--- config.mk ---
export PLATFORM = ihp-sg13g2
export DESIGN_NAME = mesi_cache_ctrl
export DESIGN_NICKNAME = d
export VERILOG_FILES = /design/src/rtl/mesi_pkg.sv /design/src/rtl/mesi_line_array.sv /design/src/rtl/mesi_cache_ctrl.sv
export SDC_FILE = /design/constraint.sdc
export NUM_CORES = 1
export LEC_CHECK = 0
export BUFFER_PORTS_ARGS = -buffer_cell sg13g2_buf_2
export CORE_MARGIN = 20
export CORE_UTILIZATION = 38
export CTS_CLUSTER_DIAMETER = 80
export DETAILED_ROUTE_END_ITERATION = 6
export PLACE_DENSITY = 0.64
export SLEW_MARGIN = 20
export SYNTH_ARGS = -nofsm -noshare
export SYNTH_HDL_FRONTEND = slang
export SYNTH_SLANG_ARGS = --single-unit
--- constraint.sdc ---
create_clock -name i_clock -period 2.2 [get_ports i_clock]
set_clock_uncertainty 0.15 [all_clocks]
set_input_delay 0.11 -clock i_clock [delete_from_list [all_inputs] [get_ports i_clock]]
set_output_delay 0.11 -clock i_clock [all_outputs]
set_load 0.03 [all_outputs]
--- src/rtl/mesi_pkg.sv ---
// Shared types for the MESI cache controller: line states, bus commands and FSM states.
package mesi_pkg;

   typedef enum logic [1:0] {
      LsI = 2'd0,
      LsS = 2'd1,
      LsM = 2'd2,
      LsE = 2'd3
   } line_state_e;

   typedef enum logic [1:0] {
      CmdNone    = 2'd0,
      CmdBusRd   = 2'd1,
      CmdBusRdX  = 2'd2,
      CmdBusUpgr = 2'd3
   } bus_cmd_e;

   typedef enum logic [2:0] {
      StIdle,
      StUpgr,
      StWb,
      StMiss,
      StFill,
      StDone
   } fsm_state_e;

endpackage

--- src/rtl/mesi_line_array.sv ---
// Direct-mapped tag/state/data storage with a CPU-side and a snoop-side read port.
// A same-cycle snoop state write is forwarded to the CPU port so own updates build on it.
module mesi_line_array
   import mesi_pkg::*;
#(
   parameter int unsigned IDX_W  = 2,
   parameter int unsigned TAG_W  = 3,
   parameter int unsigned DATA_W = 8
) (
   input  logic              i_clock,
   input  logic              i_reset_n,
   input  logic [IDX_W-1:0]  i_cpu_idx,
   output logic [TAG_W-1:0]  o_cpu_tag,
   output line_state_e       o_cpu_state,
   output logic [DATA_W-1:0] o_cpu_data,
   input  logic [IDX_W-1:0]  i_snp_idx,
   output logic [TAG_W-1:0]  o_snp_tag,
   output line_state_e       o_snp_state,
   output logic [DATA_W-1:0] o_snp_data,
   input  logic              i_snp_we,
   input  line_state_e       i_snp_state,
   input  logic              i_cpu_we,
   input  logic [TAG_W-1:0]  i_cpu_wtag,
   input  line_state_e       i_cpu_wstate,
   input  logic [DATA_W-1:0] i_cpu_wdata
);

   localparam int unsigned LINES = 2 ** IDX_W;

   line_state_e       r_state [LINES];
   logic [TAG_W-1:0]  r_tag   [LINES];
   logic [DATA_W-1:0] r_data  [LINES];

   assign o_cpu_tag   = r_tag[i_cpu_idx];
   assign o_cpu_data  = r_data[i_cpu_idx];
   assign o_cpu_state = (i_snp_we && (i_snp_idx == i_cpu_idx)) ? i_snp_state
                                                                 : r_state[i_cpu_idx];

   assign o_snp_tag   = r_tag[i_snp_idx];
   assign o_snp_state = r_state[i_snp_idx];
   assign o_snp_data  = r_data[i_snp_idx];

   // CPU write is issued last so it overrides the snoop on a shared index.
   always_ff @(posedge i_clock) begin
      if (!i_reset_n) begin
         for (int i = 0; i < LINES; i++) r_state[i] <= LsI;
      end else begin
         if (i_snp_we) r_state[i_snp_idx] <= i_snp_state;
         if (i_cpu_we) r_state[i_cpu_idx] <= i_cpu_wstate;
      end
   end

   always_ff @(posedge i_clock) begin
      if (i_reset_n && i_cpu_we) begin
         r_tag[i_cpu_idx]  <= i_cpu_wtag;
         r_data[i_cpu_idx] <= i_cpu_wdata;
      end
   end

endmodule

--- src/rtl/mesi_cache_ctrl.sv ---
// Direct-mapped MESI cache controller: CPU request FSM, bus requester and snoop responder.
module mesi_cache_ctrl
   import mesi_pkg::*;
#(
   parameter int unsigned ADDR_W = 5,
   parameter int unsigned DATA_W = 8,
   parameter int unsigned LINES  = 4
) (
   input  logic              i_clock,
   input  logic              i_reset_n,
   input  logic              i_cpu_req,
   input  logic              i_cpu_we,
   input  logic [ADDR_W-1:0] i_cpu_addr,
   input  logic [DATA_W-1:0] i_cpu_wdata,
   output logic              o_cpu_ready,
   output logic [DATA_W-1:0] o_cpu_rdata,
   output logic              o_bus_req,
   input  logic              i_bus_gnt,
   output logic [1:0]        o_bus_cmd,
   output logic              o_bus_wb,
   output logic [ADDR_W-1:0] o_bus_addr,
   output logic [DATA_W-1:0] o_bus_wdata,
   input  logic              i_mem_valid,
   input  logic [DATA_W-1:0] i_mem_rdata,
   input  logic              i_bus_shared_in,
   input  logic              i_snp_valid,
   input  logic [1:0]        i_snp_cmd,
   input  logic [ADDR_W-1:0] i_snp_addr,
   output logic              o_snp_shared,
   output logic              o_snp_flush,
   output logic [DATA_W-1:0] o_snp_data
);

   localparam int unsigned IDX_W = $clog2(LINES);
   localparam int unsigned TAG_W = ADDR_W - IDX_W;

   fsm_state_e        r_state, w_state_n;
   logic [ADDR_W-1:0] r_addr;
   logic              r_we;
   logic [DATA_W-1:0] r_wdata;
   logic [DATA_W-1:0] r_rdata, w_rdata_n;
   logic              r_snp_shared, r_snp_flush;
   logic [DATA_W-1:0] r_snp_data;

   logic [ADDR_W-1:0] w_addr;
   logic [IDX_W-1:0]  w_idx;
   logic [TAG_W-1:0]  w_tag;
   logic [TAG_W-1:0]  w_line_tag;
   line_state_e       w_line_state;
   logic [DATA_W-1:0] w_line_data;
   logic              w_cpu_hit;
   logic              w_accept;

   logic              w_wr_en;
   logic [TAG_W-1:0]  w_wr_tag;
   line_state_e       w_wr_state;
   logic [DATA_W-1:0] w_wr_data;

   logic [IDX_W-1:0]  w_snp_idx;
   logic [TAG_W-1:0]  w_snp_tag;
   logic [TAG_W-1:0]  w_snp_line_tag;
   line_state_e       w_snp_line_state;
   logic [DATA_W-1:0] w_snp_line_data;
   bus_cmd_e          w_snp_cmd;
   logic              w_snp_hit;
   logic              w_snp_we;
   line_state_e       w_snp_new;
   logic              w_snp_shared, w_snp_flush;
   logic [DATA_W-1:0] w_snp_data;

   // The request address is only captured on acceptance; until then look up the live input.
   assign w_addr    = (r_state == StIdle) ? i_cpu_addr : r_addr;
   assign w_idx     = w_addr[ADDR_W-1 -: IDX_W];
   assign w_tag     = w_addr[TAG_W-1:0];
   assign w_cpu_hit = (w_line_tag == w_tag) && (w_line_state != LsI);

   assign w_snp_idx = i_snp_addr[ADDR_W-1 -: IDX_W];
   assign w_snp_tag = i_snp_addr[TAG_W-1:0];
   assign w_snp_cmd = bus_cmd_e'(i_snp_cmd);
   assign w_snp_hit = i_snp_valid && (w_snp_line_tag == w_snp_tag) && (w_snp_line_state != LsI);

   mesi_line_array #(
      .IDX_W  (IDX_W),
      .TAG_W  (TAG_W),
      .DATA_W (DATA_W)
   ) u_lines (
      .i_clock      (i_clock),
      .i_reset_n    (i_reset_n),
      .i_cpu_idx    (w_idx),
      .o_cpu_tag    (w_line_tag),
      .o_cpu_state  (w_line_state),
      .o_cpu_data   (w_line_data),
      .i_snp_idx    (w_snp_idx),
      .o_snp_tag    (w_snp_line_tag),
      .o_snp_state  (w_snp_line_state),
      .o_snp_data   (w_snp_line_data),
      .i_snp_we     (w_snp_we),
      .i_snp_state  (w_snp_new),
      .i_cpu_we     (w_wr_en),
      .i_cpu_wtag   (w_wr_tag),
      .i_cpu_wstate (w_wr_state),
      .i_cpu_wdata  (w_wr_data)
   );

   always_comb begin
      w_snp_we     = 1'b0;
      w_snp_new    = w_snp_line_state;
      w_snp_shared = 1'b0;
      w_snp_flush  = 1'b0;
      if (w_snp_hit) begin
         unique case (w_snp_cmd)
            CmdBusRd: begin
               w_snp_we     = 1'b1;
               w_snp_new    = LsS;
               w_snp_shared = 1'b1;
               w_snp_flush  = (w_snp_line_state == LsM);
            end
            CmdBusRdX, CmdBusUpgr: begin
               w_snp_we    = 1'b1;
               w_snp_new   = LsI;
               w_snp_flush = (w_snp_line_state == LsM);
            end
            default: ;
         endcase
      end
      w_snp_data = w_snp_flush ? w_snp_line_data : '0;
   end

   always_comb begin
      w_state_n   = r_state;
      w_rdata_n   = r_rdata;
      w_accept    = 1'b0;
      w_wr_en     = 1'b0;
      w_wr_tag    = w_line_tag;
      w_wr_state  = w_line_state;
      w_wr_data   = w_line_data;
      o_bus_req   = 1'b0;
      o_bus_cmd   = CmdNone;
      o_bus_wb    = 1'b0;
      o_bus_addr  = '0;
      o_bus_wdata = '0;
      o_cpu_ready = 1'b0;
      unique case (r_state)
         StIdle: begin
            if (i_cpu_req) begin
               w_accept = 1'b1;
               if (w_cpu_hit) begin
                  if (!i_cpu_we) begin
                     w_rdata_n = w_line_data;
                     w_state_n = StDone;
                  end else if (w_line_state == LsS) begin
                     w_state_n = StUpgr;
                  end else begin
                     w_wr_en    = 1'b1;
                     w_wr_state = LsM;
                     w_wr_data  = i_cpu_wdata;
                     w_state_n  = StDone;
                  end
               end else if (w_line_state == LsM) begin
                  w_state_n = StWb;
               end else begin
                  w_state_n = StMiss;
               end
            end
         end
         StUpgr: begin
            o_bus_req  = 1'b1;
            o_bus_cmd  = CmdBusUpgr;
            o_bus_addr = r_addr;
            // Losing the line to a snoop turns the upgrade into a full read-exclusive.
            if (!w_cpu_hit) begin
               w_state_n = StMiss;
            end else if (i_bus_gnt) begin
               w_wr_en    = 1'b1;
               w_wr_state = LsM;
               w_wr_data  = r_wdata;
               w_state_n  = StDone;
            end
         end
         StWb: begin
            o_bus_req   = 1'b1;
            o_bus_wb    = 1'b1;
            o_bus_addr  = {w_idx, w_line_tag};
            o_bus_wdata = w_line_data;
            if (w_line_state != LsM) begin
               w_state_n = StMiss;
            end else if (i_bus_gnt) begin
               w_wr_en    = 1'b1;
               w_wr_state = LsI;
               w_state_n  = StMiss;
            end
         end
         StMiss: begin
            o_bus_req  = 1'b1;
            o_bus_cmd  = r_we ? CmdBusRdX : CmdBusRd;
            o_bus_addr = r_addr;
            if (i_bus_gnt) w_state_n = StFill;
         end
         StFill: begin
            if (i_mem_valid) begin
               w_wr_en  = 1'b1;
               w_wr_tag = w_tag;
               if (r_we) begin
                  w_wr_state = LsM;
                  w_wr_data  = r_wdata;
               end else begin
                  w_wr_state = i_bus_shared_in ? LsS : LsE;
                  w_wr_data  = i_mem_rdata;
                  w_rdata_n  = i_mem_rdata;
               end
               w_state_n = StDone;
            end
         end
         StDone: begin
            o_cpu_ready = 1'b1;
            w_state_n   = StIdle;
         end
         default: w_state_n = StIdle;
      endcase
   end

   always_ff @(posedge i_clock) begin
      if (!i_reset_n) begin
         r_state      <= StIdle;
         r_addr       <= '0;
         r_we         <= 1'b0;
         r_wdata      <= '0;
         r_rdata      <= '0;
         r_snp_shared <= 1'b0;
         r_snp_flush  <= 1'b0;
         r_snp_data   <= '0;
      end else begin
         r_state      <= w_state_n;
         r_rdata      <= w_rdata_n;
         r_snp_shared <= w_snp_shared;
         r_snp_flush  <= w_snp_flush;
         r_snp_data   <= w_snp_data;
         if (w_accept) begin
            r_addr  <= i_cpu_addr;
            r_we    <= i_cpu_we;
            r_wdata <= i_cpu_wdata;
         end
      end
   end

   assign o_cpu_rdata  = r_rdata;
   assign o_snp_shared = r_snp_shared;
   assign o_snp_flush  = r_snp_flush;
   assign o_snp_data   = r_snp_data;

endmodule

==> flow_summary.toml, run 1 <==
[logic_synthesis]
post-synth-top-count-cell = "dfrbpq_1"
ys_ff_latch = 87
syn_avg_cell_area_um2 = 19.2
ys_types = 36
synth_common_cells = "dfrbpq_1 (87), mux2_1 (76), nand2_1 (40)"
yosys-top-cells-area = "dfrbpq_1 (43%), mux2_1 (14%), mux4_1 (12%)"
yosys_warnings = 1
syn_area_mm2 = 0.00994
syn_inst = 519
ys_seq_area_share_pct = 42.9
synth_top_area_cell = "dfrbpq_1"
yosys_most_used_dff = "dfrbpq_1"
synthDominantCellAreaShare_pct = 42.9

[place]
place_ws_ns = 0.00162
hpwl_um = 16700
gp_congestion = 0.509
dpl.cell_count = 690
portBuffers = 71

[clock_tree]
cts_buffer_depth = 2
cts_tree = "done"
clock-sinks = 87
cts.clk_slew.worst_paths_ns = 0.03
clock-root-buffer = "buf_8"
cts_made_buffers = 17
htreeDepth = 4
clk_latency_ns = 0.29

[drt]
routed_wl_um = 21300
wl_metal2_um = 11300
wl_metal3_um = 9270
post_drt_wl_per_cell_um = 28.8
route.metal4.wl_um = 727
vias_per_cell = 6.12
via_count = 4538
drcViolationCount = 0
ant_nets = 0
drt-pass1-iter-count = 4
drt_iter0_markers = 204

[worst_setup_path]
critPathLaunchType = "primary input"
crit_path_start = "i_cpu_addr[4]"
worstPathCellList = "dlygate4sd3_1 > buf_2 > buf_1 > mux4_1 > mux2_1 > xnor2_1 > and4_1 > o21ai_1 > a21oi_2 > nand3b_1 > buf_1 > mux2_1"
cp-endpoint = "u_lines.r_tag[2][2]$_DFFE_PP_"
worstPathRequired_ns = 2.22
timing.rr.end = "u_lines.r_tag[2][2]$_DFFE_PP_"
worstReg2RegStart = "r_state[2]$_SDFFE_PN0P_"
critPathKind = "primary input to register"
rr_worst_depth = 9
cp_max_fo = 5
end_kind = "register"
reg2reg_slack_ns = 0.15
slowest_stage = "dlygate4sd3_1"
cp.arrival_ns = 2.13
slowest_delay_ns = 0.34

[timing]
finalCriticalPeriod_ns = 2.11
setup_ws_ns = 0.0882
fmax_mhz = 474
whs_ns = 0.0171
finalSetupTns_ns = 0
setup_viol = 0
drv_fanout = 1
slew_headroom_pct = 83.7
post-route-period-util_pct = 96.0
finalMaxSlewViolations = 0
worstMarginPinSlew_ns = 0.410
hold_viol_final = 0

[pwr]
p_int_uw = 4010
sw_frac_of_total_pct = 23.9
leakage_uw = 0.903
vdd_drop_max_mv = 4.63
power_frac_comb_pct = 24.8
clkPwrFrac_pct = 30.7
power_uw = 5270
seqPwrFrac_pct = 44.5
power_density_mw_per_mm2 = 425
power.switching_uw = 1260

[global_route]
globalRouteTotalUtil_pct = 7.06
antenna_found_initial = 0
overflow = 0
grt_pass1_vias = 4805
grt_max_degree = 17
grt_first_pass_wirelength_um = 33400

[die]
n_tap_cell = 0
num_io_pins = 72
core_mm2 = 0.0256
die_h_um = 202
die_area_mm2 = 0.0407
start_util_pct = 38.8
num_rows = 42
die_w_um = 202

[status]
violations = "fanout limit"
status = "finished, violations left"

[finish]
area_growth_pct = 24.6
drive_above_1_share_pct = 15.4
finalNonFillerCells = 741
n_antenna_cell = 0
nets = 770

[run]
maxCapViolCount = 0

[hold_path]
holdCritPathClass = "primary input to register"
## cells by family (layout without fill, tap and decap cells)
group / Yosys count / count (layout) / synth area share (%)
simple gates: 177 / 177 / 15.9
other cells: 1 / 87 / 0.0730
mux: 107 / 107 / 25.8
compound gates: 79 / 79 / 8.21
xor+xnor: 12 / 12 / 1.75
flops: 87 / 87 / 42.9
buf+inv: 56 / 192 / 5.42
## power groups by stage
stage / combinational (µW) / sequential (µW) / clock [µW]
2_1_floorplan: 953 / 2350 / 0
3_3_place_gp: 1230 / 2360 / 0
3_5_place_dp: 1250 / 2360 / 0
4_1_cts: 1280 / 2340 / 1640
5_1_grt: 1400 / 2350 / 1700
6_report: 1310 / 2340 / 1620
## worst min path at each step
stage	start	depth (start not counted)	slack, ns	endpoint
after floorplan	i_snp_cmd[1]	1	0.03	o_snp_shared$_SDFF_PN0_
after CTS	i_mem_rdata[1]	5	0.001	o_cpu_rdata[1]$_SDFFE_PN0P_
after global routing	i_mem_rdata[1]	5	0.02	o_cpu_rdata[1]$_SDFFE_PN0P_
final	i_reset_n	3	0.02	r_we$_SDFFE_PN0P_
after global placement	i_cpu_wdata[4]	3	0.14	r_wdata[4]$_SDFFE_PN0P_
after detailed placement	i_cpu_wdata[4]	3	0.15	r_wdata[4]$_SDFFE_PN0P_
## stage by stage
step | utilization [%] | instance area [µm²]
after floorplan | - | 10600
after global placement | 43.6 | 11200
after detailed placement | 43.6 | 11200
after CTS | 48.2 | 12400
after global routing | 48.4 | 12400
final | 48.4 | 12400
## sequential cells by signal, summed over array words and instances (netlist names)
signal / cells
u_lines.r_state: 8
u_lines.r_data: 32
r_addr: 5
o_cpu_rdata: 8
r_we: 1
o_snp_data: 8
u_lines.r_tag: 12
o_snp_shared: 1
o_snp_flush: 1
r_state: 3
r_wdata: 8
## cell type report
cell class	count	area (µm²)
multi-input combinational	375	5140
inverter	11	59.9
fill	1457	13200
clock inverter	9	49.0
clock buffer	17	749
timing repair buffer	155	1490
sequential	87	4260
tie	87	631
## routing by layer
layer   up-vias  track usage [%]  part of all wire (%)
Metal1     2316                -                     -
Metal3      117             11.0                    43
Metal2     2103             17.9                    53
Metal4        2            0.140                   3.4
Metal5        -                0                 0.028
## critical path, delay by kind of cell
kind            cells  cell delay [ns]
mux                 3             0.50
buf+inv             4             0.80
xor+xnor            1             0.12
compound gates      2             0.25
simple gates        2             0.35
## layout by cell type, fill, tap and decap left out, types with 2 or more instances in the layout
cell           netlist  routed
a21o_1               8       8
a21o_2               4       4
a21oi_1             33      32
a21oi_2              2       3
a221oi_1             3       3
a22oi_1             12      12
and2_1              35      35
and3_1               4       4
buf_1               21      49
buf_16               0      16
buf_2                9      82
dfrbpq_1            87      86
dlygate4sd3_1        0      23
inv_1               11      20
mux2_1              76      75
mux4_1              31      31
nand2_1             40      40
nand2b_1             5       5
nand3_1             18      18
nand3b_1             6       6
nand4_1              5       5
nor2_1              24      24
nor2b_1             13      12
nor3_1              15      15
nor3_2               2       2
nor4_1               2       2
o21ai_1             17      17
or2_1                3       3
tiehi                1      87
xnor2_1              7       7
xor2_1               5       5
## timing repair
action                                  CTS  global route
hold buffers                             23             0
resized for setup                         3             7
pin swaps                                 0             4
endpoints found under the setup margin    4            58
setup buffers                             0             3
endpoints found under the hold margin    21             0
Note: power is estimated with default switching activity, not from simulation.
==> inputs of run 2 (changes only) <==
Settings changed: CORE_ASPECT_RATIO set to 1.2.
Clock period 2.2 ns to 2.35 ns, I/O delays scaled along.
==> run 2 against run 1 <==
Compared with the run above:
- the run still ends with fanout limit unresolved
- non-clock buffer count decreased by 3
- cell area is essentially flat
- flip-flop and latch count unchanged
- sequential share of layout area about the same
- utilization is 0.077 points lower
- largest power group unchanged
- highest routed layer unchanged
==> flow_summary.toml, run 2 (synthesis results as in run 1) <==
[clock_tree]
cts_tree = "done"
htreeDepth = 4
clock-sinks = 87
cts_made_buffers = 17
cts.clk_slew.worst_paths_ns = 0.03
cts_buffer_depth = 2
clk_latency_ns = 0.30
clock-root-buffer = "buf_8"

[finish]
drive_above_1_share_pct = 14.4
n_antenna_cell = 0
largest_reg_flops = 32
fill_cells = 1465
layout_commonest_cell = "tiehi"
top_regs = "u_lines.r_data: 32 flops, u_lines.r_tag: 12 flops"
regMostFlops = "u_lines.r_data"
mostFrequentLayoutCells = "tiehi (87), dfrbpq_1 (86), buf_2 (77)"
nets = 767
area_growth_pct = 24.5

[die]
n_tap_cell = 0
die_area_mm2 = 0.0408
num_rows = 46
die_h_um = 217
start_util_pct = 38.8
core_mm2 = 0.0256
die_w_um = 188
num_io_pins = 72

[drt]
post_drt_wl_per_cell_um = 28.4
ant_nets = 0
via_count = 4495
drt_iter0_markers = 209
drcViolationCount = 0
drt-pass1-iter-count = 4
routed_wl_um = 21000
vias_per_cell = 6.09

[status]
status = "finished, violations left"
violations = "fanout limit"

[worst_setup_path]
worstPathRequired_ns = 2.38
cp.arrival_ns = 2.25
critPathLaunchType = "primary input"
end_kind = "register"
cp_max_fo = 8
worstPathCellList = "dlygate4sd3_1 > buf_2 > xnor2_1 > nand4_1 > a221oi_1 > a21oi_1 > o21ai_1 > a21oi_2 > nand3_1 > buf_1 > mux2_1"
slowest_delay_ns = 0.35
critPathKind = "primary input to register"
slowest_stage = "dlygate4sd3_1"

[timing]
worstMarginPinSlew_ns = 0.408
whs_ns = 0.0225
setup_ws_ns = 0.131
rsz0062_at_grt = "no"
slew_headroom_pct = 83.7
hold_viol_final = 0
finalCriticalPeriod_ns = 2.22
drv_fanout = 1
finalMaxSlewViolations = 0
post-route-period-util_pct = 94.4
setup_viol = 0
fmax_mhz = 451
finalSetupTns_ns = 0

[run]
maxCapViolCount = 0

[pwr]
leakage_uw = 0.905
sw_frac_of_total_pct = 23.7
p_int_uw = 3730
seqPwrFrac_pct = 45.0
vdd_drop_max_mv = 13.2
power.switching_uw = 1160
power_density_mw_per_mm2 = 395
clkPwrFrac_pct = 31.1
power_uw = 4890
power_frac_comb_pct = 23.9

[global_route]
overflow = 0
grt_max_degree = 17
grt_first_pass_wirelength_um = 32100
grt_pass1_vias = 4699
antenna_found_initial = 0
globalRouteTotalUtil_pct = 6.92

[place]
gp_congestion = 0.508
place_ws_ns = 0.125
hpwl_um = 16700
portBuffers = 71

[hold_path]
holdCritPathClass = "primary input to register"
## run 2: cell types whose count changed in the layout (fill, tap and decap cells not counted), sizes merged
cell and change:
dlygate4sd3 +4, buf -7
## run 2: critical path, delay by kind of cell
kind	cells	cell delay, ns
muxes	1	0.21
and+or+nand+nor	2	0.26
AOI/OAI and AO/OA	4	0.80
xor gates and xnor gates	1	0.13
buffers and inverters	3	0.73
## run 2: per-stage QoR
stage / area [µm²] / util [%] / std cells
CTS: 12400 / 48.3 / 738
finish: 12400 / 48.3 / 738
global route: 12400 / 48.3 / 738
detailed placement: 11100 / 43.4 / 685
floorplan: 10600 / - / 605
global placement: 11100 / 43.4 / 685
## run 2: path summary, 6_finish.rpt
| kind | start | endpoint | slack, ns | cells past startpoint |
|---|---|---|---|---|
| max | i_cpu_addr[3] | u_lines.r_data[3][3]$_DFFE_PP_ | 0.13 | 11 |
| max reg2reg | r_state[2]$_SDFFE_PN0P_ | u_lines.r_data[3][3]$_DFFE_PP_ | 0.15 | 9 |
| min | i_reset_n | r_wdata[7]$_SDFFE_PN0P_ | 0.02 | 3 |
| min reg2reg | r_wdata[7]$_SDFFE_PN0P_ | r_wdata[7]$_SDFFE_PN0P_ | 0.16 | 2 |
## run 2: power groups by stage
stage | registers (µW) | logic [µW] | clock network (µW)
3_5_place_dp | 2220 | 1130 | 0
3_3_place_gp | 2210 | 1120 | 0
2_1_floorplan | 2200 | 892 | 0
5_1_grt | 2210 | 1260 | 1610
6_report | 2200 | 1170 | 1520
4_1_cts | 2200 | 1170 | 1550
## run 2: layer usage
layer / routed length, µm / track usage (%)
Metal2: 11800 / 18.6
Metal3: 8500 / 9.98
Metal4: 668 / 0.109
Metal5: 29 / 0
## run 2: final cells by class
type                       count  area [µm²]  share of cell area [%]
timing repair buffer         152        1490                    12.0
clock inverter                 9        49.0                   0.396
multi-input combinational    375        5130                    41.5
inverter                      11        59.9                   0.484
clock buffer                  17         749                    6.05
sequential                    87        4260                    34.5
tie                           87         631                    5.10
## run 2: repair_timing
action | in CTS | in global routing
setup endpoints to repair | 0 | 12
endpoints found under the hold margin | 24 | 0
setup buffers | 0 | 0
hold buffers | 27 | 0
resized for setup | 0 | 3
==> inputs of run 3 (changes only) <==
Settings changed: CORE_UTILIZATION 38 to 44, PLACE_DENSITY 0.64 to 0.72.
==> run 3 against run 2 <==
Compared with the run above:
- the flow still finishes with violations (fanout limit)
- sequential share of layout area decreased by 0.19 points
- clock power about the same
- worst setup slack improved by 0.0064 ns
- critical path depth decreased by 1
- hold slack got worse by 0.0026 ns
- die area decreased by 11%
- fmax increased by 0.29%
- register-to-register slack about the same
- clock-buffer cell count unchanged
- critical path type is now register to register
- largest cell class unchanged
==> flow_summary.toml, run 3 (synthesis results as in run 1) <==
[status]
status = "finished, violations left"
violations = "fanout limit"

[drt]
wl_metal3_um = 8550
routed_wl_um = 21400
route.metal4.wl_um = 1280
drt_iter0_markers = 223
post_drt_wl_per_cell_um = 28.8
via_count = 4667
drt-pass1-iter-count = 4
ant_nets = 0
drcViolationCount = 0
routed.top_layer = "Metal5"
wl_metal2_um = 11500
vias_per_cell = 6.28

[timing]
rsz0062_at_grt = "no"
finalMaxSlewViolations = 0
post-route-period-util_pct = 94.2
drv_fanout = 1
whs_ns = 0.0199
fmax_mhz = 452
setup_viol = 0
finalCriticalPeriod_ns = 2.21
hold_viol_final = 0
slew_headroom_pct = 84.8
finalSetupTns_ns = 0
worstMarginPinSlew_ns = 0.380

[global_route]
grt_max_degree = 17
grt_first_pass_wirelength_um = 32500
antenna_found_initial = 0
overflow = 0
grt_pass1_vias = 4710
globalRouteTotalUtil_pct = 8.01

[clock_tree]
cts_buffer_depth = 2
cts_made_buffers = 17
clk_latency_ns = 0.30
htreeDepth = 4
clock-sinks = 87
cts.clk_slew.worst_paths_ns = 0.03
cts_tree = "done"
clock-root-buffer = "buf_8"

[worst_setup_path]
worstPathRequired_ns = 2.38
critPathLaunchType = "register"
end_kind = "register"
cp.arrival_ns = 2.24
cp_max_fo = 6
critPathKind = "register to register"
rr_worst_depth = 10

[die]
start_util_pct = 45.8
num_io_pins = 72
die_area_mm2 = 0.0363
die_w_um = 177
core_mm2 = 0.0217
num_rows = 42
n_tap_cell = 0
die_h_um = 205

[finish]
n_antenna_cell = 0
largest_reg_flops = 32
drive_above_1_share_pct = 14.5
multiInputGateArea_mm2 = 0.00514
nets = 772
area_growth_pct = 25.1
top_regs = "u_lines.r_data: 32 flops, u_lines.r_tag: 12 flops"
seqCellArea_mm2 = 0.00426
regMostFlops = "u_lines.r_data"
final_util_pct = 57.3
mostFrequentLayoutCells = "dfrbpq_1 (87), tiehi (87), buf_2 (77)"
fill_cells = 1122

[place]
gp_congestion = 0.485
hpwl_um = 16400
portBuffers = 71

[run]
maxCapViolCount = 0

[hold_path]
holdCritPathClass = "primary input to register"
min_path_cells = 5

[pwr]
vdd_drop_max_mv = 4.12
leakage_uw = 0.663
power_density_mw_per_mm2 = 395
run 3: worst paths after layout:
kind                                                   from                             end  slack [ns]
worst max-delay path                 r_addr[3]$_SDFFE_PN0P_  u_lines.r_data[3][0]$_DFFE_PP_        0.14
worst min-delay path                         i_mem_rdata[3]     o_cpu_rdata[3]$_SDFFE_PN0P_        0.02
worst max register to register       r_addr[3]$_SDFFE_PN0P_  u_lines.r_data[3][0]$_DFFE_PP_        0.14
worst min register to register  o_cpu_rdata[0]$_SDFFE_PN0P_     o_cpu_rdata[0]$_SDFFE_PN0P_        0.16
run 3: report_power, final:
part           internal [µW]  total, µW  switching, µW
Combinational            582       1200            620
Sequential              2140       2200           60.5
Clock                   1030       1510            482
run 3: layer usage:
layer	global-route usage, %	up-vias
Metal5	0	-
Metal4	0.647	2
Metal3	11.4	205
Metal2	21.2	2133
Metal1	-	2327
run 3: worst max-delay path, cell delays in order (launching register included):
cell and delay (ns):
dfrbpq_1 0.23, buf_1 0.16, mux4_1 0.29, nor3_1 0.17
or4_1 0.15, a21oi_1 0.07, o21ai_1 0.21, a21oi_2 0.14
nand3_1 0.08, buf_1 0.22, mux2_1 0.22
run 3: area by class of cell:
class / count / share of cell area, %
clock inverter: 9 / 0.394
clock buffer: 17 / 6.02
inverter: 11 / 0.481
tie: 87 / 5.08
timing repair buffer: 157 / 12.4
sequential: 87 / 34.3
multi-input combinational: 375 / 41.3
run 3: repair_timing:
action / 4_1_cts / 5_1_grt
endpoints found under the hold margin: 24 / 0
hold buffers: 27 / 0
endpoints found under the setup margin: 0 / 48
resized for setup: 0 / 3
setup buffers: 0 / 7
run 3: metrics by stage:
stage	instances	cell area, µm²	total power (µW)	worst slack, ns
finish	743	12400	4910	0.137
detailed placement	683	11100	3340	0.0336
floorplan	605	10600	3090	0.428
CTS	736	12400	4900	0.00306
global route	743	12400	5090	0.00790
global placement	683	11100	3320	0.115
